[config.mk]
export PLATFORM = asap7
export DESIGN_NAME = id_seq_ctrl
export DESIGN_NICKNAME = d
export VERILOG_FILES = /design/src/rtl/id_seq_ctrl_pkg.sv /design/src/rtl/id_seq_ctrl_edge_det.sv /design/src/rtl/id_seq_ctrl.sv
export SDC_FILE = /design/constraint.sdc
export NUM_CORES = 1
export LEC_CHECK = 0
export BUFFER_PORTS_ARGS = -buffer_cell BUFx2_ASAP7_75t_R
export CORE_UTILIZATION = 35
export CORNER = TC
export CTS_BUF_LIST = BUFx8_ASAP7_75t_R
export DETAILED_ROUTE_END_ITERATION = 7
export PLACE_DENSITY = 0.64
export SLEW_MARGIN = 20
export SYNTH_ARGS = -nofsm -noshare
export SYNTH_HDL_FRONTEND = slang
export SYNTH_SLANG_ARGS = --single-unit
[constraint.sdc]
# times in ps, capacitances in fF
create_clock -name clk -period 390 [get_ports clk]
set_input_delay 39 -clock clk [delete_from_list [all_inputs] [get_ports clk]]
set_output_delay 39 -clock clk [all_outputs]
set_load 1 [all_outputs]
[src/rtl/id_seq_ctrl_pkg.sv]
// Shared types and helpers for the ID digit sequencer: state encoding,
// count width and the wrap-aware advance function.
package id_seq_ctrl_pkg;

    localparam int CNT_W = 3;

    typedef enum logic [1:0] {
        ST_IDLE  = 2'd0,
        ST_RUN   = 2'd1,
        ST_PAUSE = 2'd2
    } state_t;

    // Returns {wrap, next_count}; bounded explicitly so count never leaves 0..last.
    function automatic logic [CNT_W:0] advance(
        input logic [CNT_W-1:0] cur,
        input logic             down,
        input logic [CNT_W-1:0] last
    );
        logic [CNT_W:0] res;
        if (down) begin
            if (cur == {CNT_W{1'b0}}) begin
                res = {1'b1, last};
            end else if (cur > last) begin
                res = {1'b0, last};
            end else begin
                res = {1'b0, cur - CNT_W'(1)};
            end
        end else begin
            if (cur >= last) begin
                res = {1'b1, {CNT_W{1'b0}}};
            end else begin
                res = {1'b0, cur + CNT_W'(1)};
            end
        end
        return res;
    endfunction

endpackage

[src/rtl/id_seq_ctrl_edge_det.sv]
// Registered rising-edge detector. The first clock after reset only captures
// the input level, so a line already high at reset release never fires.
module edge_det (
    input  logic clk,
    input  logic rst_n,
    input  logic d,
    output logic rise
);

    logic prev_r;
    logic armed_r;

    // Previous-sample and arming registers.
    always_ff @(posedge clk or negedge rst_n) begin
        if (!rst_n) begin
            prev_r  <= 1'b0;
            armed_r <= 1'b0;
        end else begin
            prev_r  <= d;
            armed_r <= 1'b1;
        end
    end

    assign rise = armed_r & d & ~prev_r;

endmodule

[src/rtl/id_seq_ctrl.sv]
// Digit-ROM address sequencer: IDLE/RUN/PAUSE control with a prescaled
// automatic advance, single-step, up/down direction and a wrap pulse.
module id_seq_ctrl
    import id_seq_ctrl_pkg::*;
#(
    parameter int DIV_MAX = 50000000,
    parameter int LAST    = 5
) (
    input  logic             clk,
    input  logic             rst_n,
    input  logic             clr,
    input  logic             start,
    input  logic             stop,
    input  logic             step,
    input  logic             dir,
    output logic [CNT_W-1:0] count,
    output logic             running,
    output logic             wrap
);

    localparam int                PW     = (DIV_MAX > 1) ? $clog2(DIV_MAX) : 1;
    localparam logic [PW-1:0]     PRE_TOP = PW'(DIV_MAX - 1);
    localparam logic [CNT_W-1:0]  LAST_C  = CNT_W'(LAST);

    state_t           state_r, state_n;
    logic [CNT_W-1:0] count_r, count_n;
    logic [PW-1:0]    pre_r, pre_n;
    logic             wrap_r, wrap_n;
    logic             running_r;
    logic             start_ev, stop_ev, step_ev;
    logic [CNT_W:0]   adv_s;

    edge_det u_start_det (.clk(clk), .rst_n(rst_n), .d(start), .rise(start_ev));
    edge_det u_stop_det  (.clk(clk), .rst_n(rst_n), .d(stop),  .rise(stop_ev));
    edge_det u_step_det  (.clk(clk), .rst_n(rst_n), .d(step),  .rise(step_ev));

    assign adv_s = advance(count_r, dir, LAST_C);

    // Next-state logic; priority clr > stop > start > step, only the winner acts.
    always_comb begin
        state_n = state_r;
        count_n = count_r;
        pre_n   = pre_r;
        wrap_n  = 1'b0;
        if (clr) begin
            state_n = ST_IDLE;
            count_n = {CNT_W{1'b0}};
            pre_n   = {PW{1'b0}};
        end else begin
            case (state_r)
                ST_IDLE: begin
                    count_n = {CNT_W{1'b0}};
                    pre_n   = {PW{1'b0}};
                    if (stop_ev) begin
                        state_n = ST_IDLE;
                    end else if (start_ev) begin
                        state_n = ST_RUN;
                    end else if (step_ev) begin
                        count_n = adv_s[CNT_W-1:0];
                        wrap_n  = adv_s[CNT_W];
                        state_n = ST_PAUSE;
                    end else begin
                        state_n = ST_IDLE;
                    end
                end
                ST_RUN: begin
                    // A stop freezes the prescaler so a resume finishes the partial period.
                    if (stop_ev) begin
                        state_n = ST_PAUSE;
                    end else if (pre_r >= PRE_TOP) begin
                        pre_n   = {PW{1'b0}};
                        count_n = adv_s[CNT_W-1:0];
                        wrap_n  = adv_s[CNT_W];
                    end else begin
                        pre_n = pre_r + PW'(1);
                    end
                end
                ST_PAUSE: begin
                    if (stop_ev) begin
                        state_n = ST_PAUSE;
                    end else if (start_ev) begin
                        state_n = ST_RUN;
                    end else if (step_ev) begin
                        count_n = adv_s[CNT_W-1:0];
                        wrap_n  = adv_s[CNT_W];
                    end else begin
                        state_n = ST_PAUSE;
                    end
                end
                default: begin
                    state_n = ST_IDLE;
                    count_n = {CNT_W{1'b0}};
                    pre_n   = {PW{1'b0}};
                end
            endcase
        end
    end

    // State, count, prescaler and registered outputs.
    always_ff @(posedge clk or negedge rst_n) begin
        if (!rst_n) begin
            state_r   <= ST_IDLE;
            count_r   <= {CNT_W{1'b0}};
            pre_r     <= {PW{1'b0}};
            wrap_r    <= 1'b0;
            running_r <= 1'b0;
        end else begin
            state_r   <= state_n;
            count_r   <= count_n;
            pre_r     <= pre_n;
            wrap_r    <= wrap_n;
            running_r <= (state_n == ST_RUN);
        end
    end

    assign count   = count_r;
    assign running = running_r;
    assign wrap    = wrap_r;

endmodule

### Word level (Yosys, flattened, before mapping)

Index checks and enable logic that the tools add are counted.

* input port bits: 7
* register bits: 37
* output and inout bits: 5

* $add $sub $neg: 3
* mux-type cells: 34
* reductions and logical operators: 5
* bitwise gates (word level): 9
* equality and inequality tests: 9
* magnitude comparators: 3

Operators with widths (number)
* $mux 26: 3
* $pmux 26 s2: 1
* $mux 3: 10
* $add 26x1->26 const B: 1
* $ge 26x26->1 const B: 1
* $mux 2: 8
* $ne 3x3->1 const B: 5
* $mux 4: 3
* $pmux 3 s3: 1
* $and 1x1->1: 6
* $mux 1: 6
* $pmux 2 s3: 1
* $reduce_and 5->1: 1
* $eq 2x1->1 const B: 2
* $add 3x1->3 const B: 1
* $ge 3x3->1 const B: 1
* $gt 3x3->1 const B: 1
* $logic_not 3->1: 1
* $not 1->1: 3
* $sub 3x1->3 const B: 1
* $eq 2x2->1 const B: 1
* $logic_not 2->1: 1
* $ne 2x2->1 const B: 1
* $pmux 1 s2: 1
* other kinds (2): 2

### Logic depth before layout (Yosys ltp)

Gate-level depths: netlist (run 1).

* depth after elaboration: 9
* gate-level depth with buffers: 10

### Hierarchy

From an unflattened synthesis (run 1), not the netlist that was laid out.

* cells, all modules: 204
* area, all modules: 30.195 sq um

Modules (own cells, without submodules)
* id_seq_ctrl: instances 1, area each 27.308 sq um, seq. area each 12.131 sq um, cells an instance 189
* edge_det: instances 3, area each 0.962 sq um, seq. area each 0.758 sq um, cells an instance 5

### Worst setup path before layout (run 1)

Ideal clock, no wire load.

* path kind: reg2reg
* from: reg pre_r[0]
* to: reg pre_r[20]
* data required time: 371.5 ps
* clock period less this slack: 349.0 ps
* setup time: 18.5 ps
* buffers on the path: 1
* path slack: 41.0 ps
* stages on the path, launching flop included: 8
* data arrival time: 330.5 ps
* cells stage by stage: DFFASRHQNx1 -> OR5x1 -> OR4x1 -> OR3x1 -> BUFx3 -> OR4x1 -> XOR2x2 -> AND2x4

* word-level cells in the longest chain between the ends: 5
* elaborated cells on any way between the ends: 6

Ends and longest elaborated chain
* start: declaration: line id_seq_ctrl.sv:27 `logic [PW-1:0] pre_r, pre_n;`
* start signal: assignment: line id_seq_ctrl.sv:104 `pre_r <= {PW{1'b0}};`
* start signal: assignment: line id_seq_ctrl.sv:110 `pre_r <= pre_n;`
* $add 26x1->26 / $ge 26x26->1 (equally long branches): line id_seq_ctrl.sv:75, id_seq_ctrl.sv:70
* $mux 26 (*): line id_seq_ctrl.sv:70 `end else if (pre_r >= PRE_TOP) begin`
* $mux 26 (*): line id_seq_ctrl.sv:68 `if (stop_ev) begin`
* $pmux 26 s2 (*): line id_seq_ctrl.sv:50 `case (state_r)`
* $mux 26 (*): line id_seq_ctrl.sv:45 `if (clr) begin`

Mark *: on every way between the ends. The rest lies on a longest branch, timed or not. The select of a mux whose other input is x is not followed.
A chain may end at the register's enable or synchronous reset.

### Final worst setup path (run 1)

* from: reg pre_r[3]
* to: reg pre_r[20]

Same word-level chain as after synthesis.

==> metrics.md, run 1 <==
| Metric | Value |
|---|---|
| Outcome | `complete, no violations` |
| Crit. End Element | `flip-flop` |
| Clk Latency, worst-skew pair | `47 ps` |
| Hold Path Class | `primary input to flip-flop` |
| Skew final | `2.364 ps` |
| CTS tree | `built` |
| Max-slew headroom | `0.4892` |
| IO buf count | `11` |
| Core area | `79.87 sq um` |
| Final weighted congestion in routability-driven placement | `0.5209` |
| Starting DRT DRC Count | `56` |
| Synth Cell Area | `28.40 sq um` |
| Htree depth | `2` |
| Slew Viols, Final | `0` |
| Setup WS post-layout | `32.51 ps` |
| Most common cell after layout, fill and taps aside | `TIEHIx1` |
| Worst Setup Path Type | `flip-flop to flip-flop` |
| Drt pass-1 iters | `4` |
| Worst path most repeated cell | `OR4x1` |
| Largest net degree at the start of global routing | `37` |
| Family with the most delay on the worst path | `simple AND/OR/NAND/NOR gates` |
| Die Ht | `11.01 um` |
| Drt total wl | `443 um` |
| CP Launch Type | `flip-flop` |
| Synth Instances | `190` |
| Max stage delay on crit path | `69 ps` |
| Fin crit period | `357.5 ps` |
| Number of fillers in the final layout | `397` |
| Num ports | `12` |
| DR vias/cell | `6.264` |
| Setup TNS | `0 ps` |
| CTS buffer count | `5` |
| Number of distinct library cells after synthesis | `31` |
| Register Area | `13.65 sq um` |
| CP Data Arrival Time | `388 ps` |
| CP Buf/Inv Count | `0` |
| RSZ-0062 raised after global routing | `false` |
| TritonCTS Sinks | `36` |
| Pre-CTS WS | `39.20 ps` |
| Post-Syn Area per Cell | `0.1495 sq um` |
| Ys Warns | `1` |
| Synth Register Bits | `36` |
| Fin util | `0.4257` |
| Rows | `33` |
| Total track usage | `0.04674` |
| Worst slew pin tran | `163.5 ps` |
| Worst EP required | `420 ps` |
| Clk slew on worst S/H paths | `15 ps` |
| CP cell instances | `OR5x1, OR4x1, OR3x1, OR4x1, XOR2x2, AND2x4` |
| FMAX | `2797 MHz` |
| Remaining global-route overflow | `0` |
| Die X | `11.01 um` |
| Peak VDD IR | `0.001822 V` |
| Clock buffer depth | `2` |
| Maxcap violations | `0` |
| Via count | `1948` |
| PD cells | `5466 mW/mm^2` |
| Drt drc | `0` |
| Diode count | `0` |
| Die area | `121.2 sq um` |
| Detail Route Antenna Nets | `0` |
| Crit share post-route | `0.9166` |
| Hold Vio Cnt, Final | `0` |
| Layout cell share with drive strength beyond 1 | `0.2612` |
| Starting Density | `0.3556` |
| Layout Nets | `252` |
| CP Max Fanout | `9` |
| First-pass GRT wire length | `757 um` |
| P&R area growth vs syn | `19.71%` |
| Wire per inst | `1.424 um` |
| Most frequent cells in the layout | `TIEHIx1 (37), DFFASRHQNx1 (36), AND3x1 (19), INVx1 (16)` |
| Post-DP HPWL | `311.2 um` |
| Clk root buf | `BUFx8` |
| CTS-repair resized insts | `0` |
| P_leak | `0.02375 uW` |
| CP max stage cell | `DFFASRHQNx1` |
| Setup violations, final | `0` |
| Sequential share of the synthesized area | `0.4805` |
| Number of setup buffers added after CTS | `0` |
| Vias in the first global route | `1695` |
| Area of the multi-input gates | `13.34 sq um` |
repair_timing:
item	4_1_cts	5_1_grt
hold buffers	3	0
setup endpoints to repair	0	0
endpoints found under the hold margin	3	0
cell usage after synthesis (all sizes together):
master     count  area, sq um
OAI21          9        1.050
NOR3           1       0.1604
AND4           4       0.4082
AND2           7       0.6707
AND5           3       0.3499
BUF            7       0.5832
AOI21          1       0.1166
OR4            8       0.8165
AO21          10       0.8748
DFFASRHQN     36        13.65
XOR2           6       0.9623
NAND2         13        1.137
NAND3          1       0.1604
OA211          8       0.9331
XNOR2          2       0.3208
OR2            5       0.4374
AO221          2       0.2916
OA31           1       0.2187
TIEHI          1      0.04374
OR3           14        1.225
OA21           7       0.7144
AND3          20        1.764
NOR2           4       0.3499
INV           17       0.7873
OR5            2       0.2333
AOI22          1       0.1458
where the power goes:
| part | internal [uW] | leakage (uW) | switching, uW |
|---|---|---|---|
| Clock | 60.7 | 0.00167 | 36.5 |
| Combinational | 8.38 | 0.0168 | 13.2 |
| Sequential | 65.0 | 0.00523 | 2.13 |
layer usage:
| metal | GRT usage | vias up | routed length, um |
|---|---|---|---|
| M3 | 0.08837 | 74 | 219 |
| M5 | 0.01751 | 0 | 13 |
| M7 | 0 | - | 0 |
| M1 | - | 744 | - |
| M2 | 0.1091 | 1119 | 188 |
| M6 | 0 | 0 | 0 |
| M4 | 0.01421 | 11 | 22 |
through the flow:
step | hold WS (ps) | instance area (sq um) | power [uW] | instances
after floorplan | 17.84 | 29.98 | 83.56 | 226
after global placement | 46.02 | 32.56 | 89.55 | 301
after detailed placement | 46.30 | 32.56 | 89.68 | 301
after CTS | 11.07 | 34.00 | 186.6 | 311
after global routing | 10.01 | 34.00 | 191.0 | 311
final | 11.16 | 34.00 | 185.8 | 311
worst paths after layout:
| check | from | slack [ps] | cells past startpoint | to |
|---|---|---|---|---|
| setup / recovery | pre_r[3] | 33 | 6 | pre_r[20] |
| hold reg to reg | pre_r[25] | 65 | 1 | pre_r[25] |
| setup reg to reg | pre_r[3] | 33 | 6 | pre_r[20] |
| min in group asynchronous | rst_n | 18 | 1 | pre_r[12] |
| hold / removal | step | 11 | 2 | u_step_det.prev_r |
| max in group asynchronous | rst_n | 338 | 1 | u_start_det.prev_r |
state kept, by name, summed over array words and instances (netlist names):
register,flops
u_step_det.armed_r,1
pre_r,26
u_start_det.prev_r,1
u_step_det.prev_r,1
u_stop_det.prev_r,1
wrap,1
state_r,1
count,3
running,1
kinds of logic (layout without fill, tap and decap cells):
logic type	Yosys count	count (layout)	share of synthesized area
other cells	1	37	0.001540
simple gates	82	82	0.2716
flops	36	36	0.4805
xor+xnor	8	8	0.04517
buf+inv	24	43	0.04825
compound gates	39	39	0.1530
worst reg2reg max path, stage delays in order, from the launching register on:
cell and delay [ps]:
DFFASRHQNx1 69, OR5x1 61, OR4x1 43, OR3x1 54, OR4x1 57, XOR2x2 40
AND2x4 18
layout make-up:
cell class	count	area share
multi-input combinational	129	0.3924
timing repair buffer	19	0.04288
tap	66	0.05660
inverter	17	0.02316
clock buffer	7	0.03602
tie	37	0.04760
sequential	36	0.4014
(Power assumes the default switching activity.)
==> run 2, diff against run 1 <==
- GPL_TIMING_DRIVEN: default -> 0
==> metrics.md, run 2 (synthesized netlist as in run 1, its figures left out) <==
| Metric | Value |
|---|---|
| TritonCTS Sinks | `36 (unchanged)` |
| Die area | `121.2 sq um (unchanged)` |
| Non-Filler Cell Area, Final | `34.22 sq um (+0.64%)` |
| Hold_sp | `step` |
| Skew final | `2.228 ps (-0.1359 ps)` |
| CP Buf/Inv Count | `1 (+1)` |
| Area post-placement | `32.70 sq um (+0.45%)` |
| Core area | `79.87 sq um (unchanged)` |
| Largest net degree at the start of global routing | `37 (unchanged)` |
| Biggest register | `pre_r` |
| Most common cell after layout, fill and taps aside | `TIEHIx1` |
| Starting Density | `0.3556 (unchanged)` |
| Worst path most repeated cell | `OR4x1` |
| Starting DRT DRC Count | `76 (+36%)` |
| First-pass GRT wire length | `790 um (+4.4%)` |
| Slew Viols, Final | `0 (unchanged)` |
| Vias in the first global route | `1817 (+7.2%)` |
| DR vias/cell | `6.201 (-1.0%)` |
| P_leak | `0.02403 uW (+1.2%)` |
| Clk Latency, worst-skew pair | `47 ps (about the same)` |
| Max reg flops | `26 (unchanged)` |
| Non-filler instance count after layout | `314 (+0.96%)` |
| Clock buffer depth | `2 (unchanged)` |
| Die X | `11.01 um (unchanged)` |
| Max-slew headroom | `0.4925 (+0.003318)` |
| Hold Path Class | `primary input to flip-flop` |
| P&R area growth vs syn | `20.48%` |
| Drt total wl | `454 um (+2.5%)` |
| Worst EP required | `421 ps (about the same)` |
| Drt drc | `0 (unchanged)` |
| Most frequent cells in the layout | `TIEHIx1 (37), DFFASRHQNx1 (36), AND3x1 (19), BUFx2 (18), INVx1 (16)` |
| Post-DP HPWL | `311.6 um (+0.13%)` |
| IO buf count | `11 (unchanged)` |
| Total track usage | `0.04895 (+0.002217)` |
| Min Hold Slack | `10.66 ps (-0.5054 ps)` |
| Worst slew pin tran | `162.4 ps (-1.062 ps)` |
| Via count | `1947 (-0.051%)` |
| Clk slew on worst S/H paths | `15 ps (about the same)` |
| Final weighted congestion in routability-driven placement | `0.5217 (+0.15%)` |
| Setup violations, final | `0 (unchanged)` |
| Outcome | `complete, no violations` |
| RSZ-0062 raised after global routing | `false` |
| Die Ht | `11.01 um (unchanged)` |
| Family with the most delay on the worst path | `simple AND/OR/NAND/NOR gates` |
| Diode count | `0 (unchanged)` |
| CTS buffer count | `5 (unchanged)` |
| Crit. End Element | `flip-flop` |
| Detail Route Antenna Nets | `0 (unchanged)` |
| Setup WS post-layout | `23.62 ps (-8.896 ps)` |
| CP max stage cell | `DFFASRHQNx1` |
| Hold path cells | `2 (unchanged)` |
| FMAX | `2729 MHz (-2.4%)` |
| Number of setup buffers added after CTS | `0 (unchanged)` |
| Peak VDD IR | `0.002164 V (+19%)` |
| Crit share post-route | `0.9394 (+0.02281)` |
| Remaining global-route overflow | `0 (unchanged)` |
| Rows | `33 (unchanged)` |
| Drt pass-1 iters | `4 (unchanged)` |
| Fin crit period | `366.4 ps (+8.896 ps)` |
| Worst Setup Path Type | `flip-flop to flip-flop` |
| CP cell instances | `OR5x1, OR4x1, OR3x1, BUFx3, OR4x1, XOR2x2, AND2x4` |
| Hold Vio Cnt, Final | `0 (unchanged)` |
| CP Launch Type | `flip-flop` |
| Layout cell share with drive strength beyond 1 | `0.2702 (+0.008937)` |
| R2R setup slack | `24 ps (-9 ps)` |
| Wire per inst | `1.446 um (+1.5%)` |
| Placed Cells | `303 (+0.66%)` |
| Max stage delay on crit path | `78 ps (+9 ps)` |
| Critical R2R Capture | `pre_r[20]` |
| Num ports | `12 (unchanged)` |
| RR Startpoint | `pre_r[0]` |
| CP Max Fanout | `9 (unchanged)` |
| Hold Path End | `u_step_det.prev_r` |
| Setup TNS | `0 ps (unchanged)` |
| Maxcap violations | `0 (unchanged)` |
| PD cells | `5538 mW/mm^2 (+1.3%)` |
| Clk root buf | `BUFx8` |
| Layout Nets | `254 (+0.79%)` |
| CP Data Arrival Time | `397 ps (+9 ps)` |
| Htree depth | `2 (unchanged)` |
| Register-to-Register Path Depth | `7 (+1)` |
| Pre-CTS WS | `28.37 ps (-10.84 ps)` |
| CTS tree | `built` |
## run 2: changes by cell type in the layout (fill, tap and decap cells not counted)
cell,delta
BUFx3,-3
INVx3,+1
BUFx2,+4
BUFx4f,+1
## run 2: area by class of cell
cell class / count / area [sq um]
Buffer: 7 / 0.5832
Sequential cell: 36 / 13.65
Inverter: 17 / 0.7873
Clock buffer: 7 / 1.225
Tap cell: 66 / 1.925
Multi-Input combinational cell: 129 / 13.34
Fill cell: 422 / 45.65
Clock inverter: 1 / 0.07290
Tie cell: 37 / 1.618
Timing Repair Buffer: 14 / 1.021
## run 2: where the power goes
part	leakage [uW]	switching [uW]	internal (uW)
Sequential	0.00523	2.12	65.0
Combinational	0.0171	13.3	8.32
Clock	0.00175	39.1	61.7
## run 2: stage by stage
step / util / power, uW
3_3_place_gp: 0.4095 / 89.66
6_report: 0.4284 / 189.5
3_5_place_dp: 0.4095 / 89.85
5_1_grt: 0.4284 / 195.9
4_1_cts: 0.4284 / 190.8
2_1_floorplan: - / 83.56
## run 2: timing repair
item | in CTS | in global routing
gates resized for setup | 0 | 0
hold endpoints to repair | 3 | 0
endpoints found under the setup margin | 0 | 0
hold buffers | 3 | 0
## run 2: layer usage
layer,vias up,routed length (um),track usage
M1,749,-,-
M2,1125,200,0.1143
M3,61,217,0.09294
M4,12,21,0.01421
M5,0,14,0.01854
M6,0,0,0
M7,-,0,0
## run 2: how the worst max path moves through the flow
stage	end	from	slack [ps]	depth (start not counted)
after floorplan	pre_r[20]	pre_r[0]	41	7
after global placement	pre_r[20]	pre_r[0]	31	7
after detailed placement	pre_r[20]	pre_r[0]	28	7
after CTS	pre_r[20]	pre_r[0]	25	7
after global routing	pre_r[20]	pre_r[0]	17	7
final	pre_r[20]	pre_r[0]	24	7
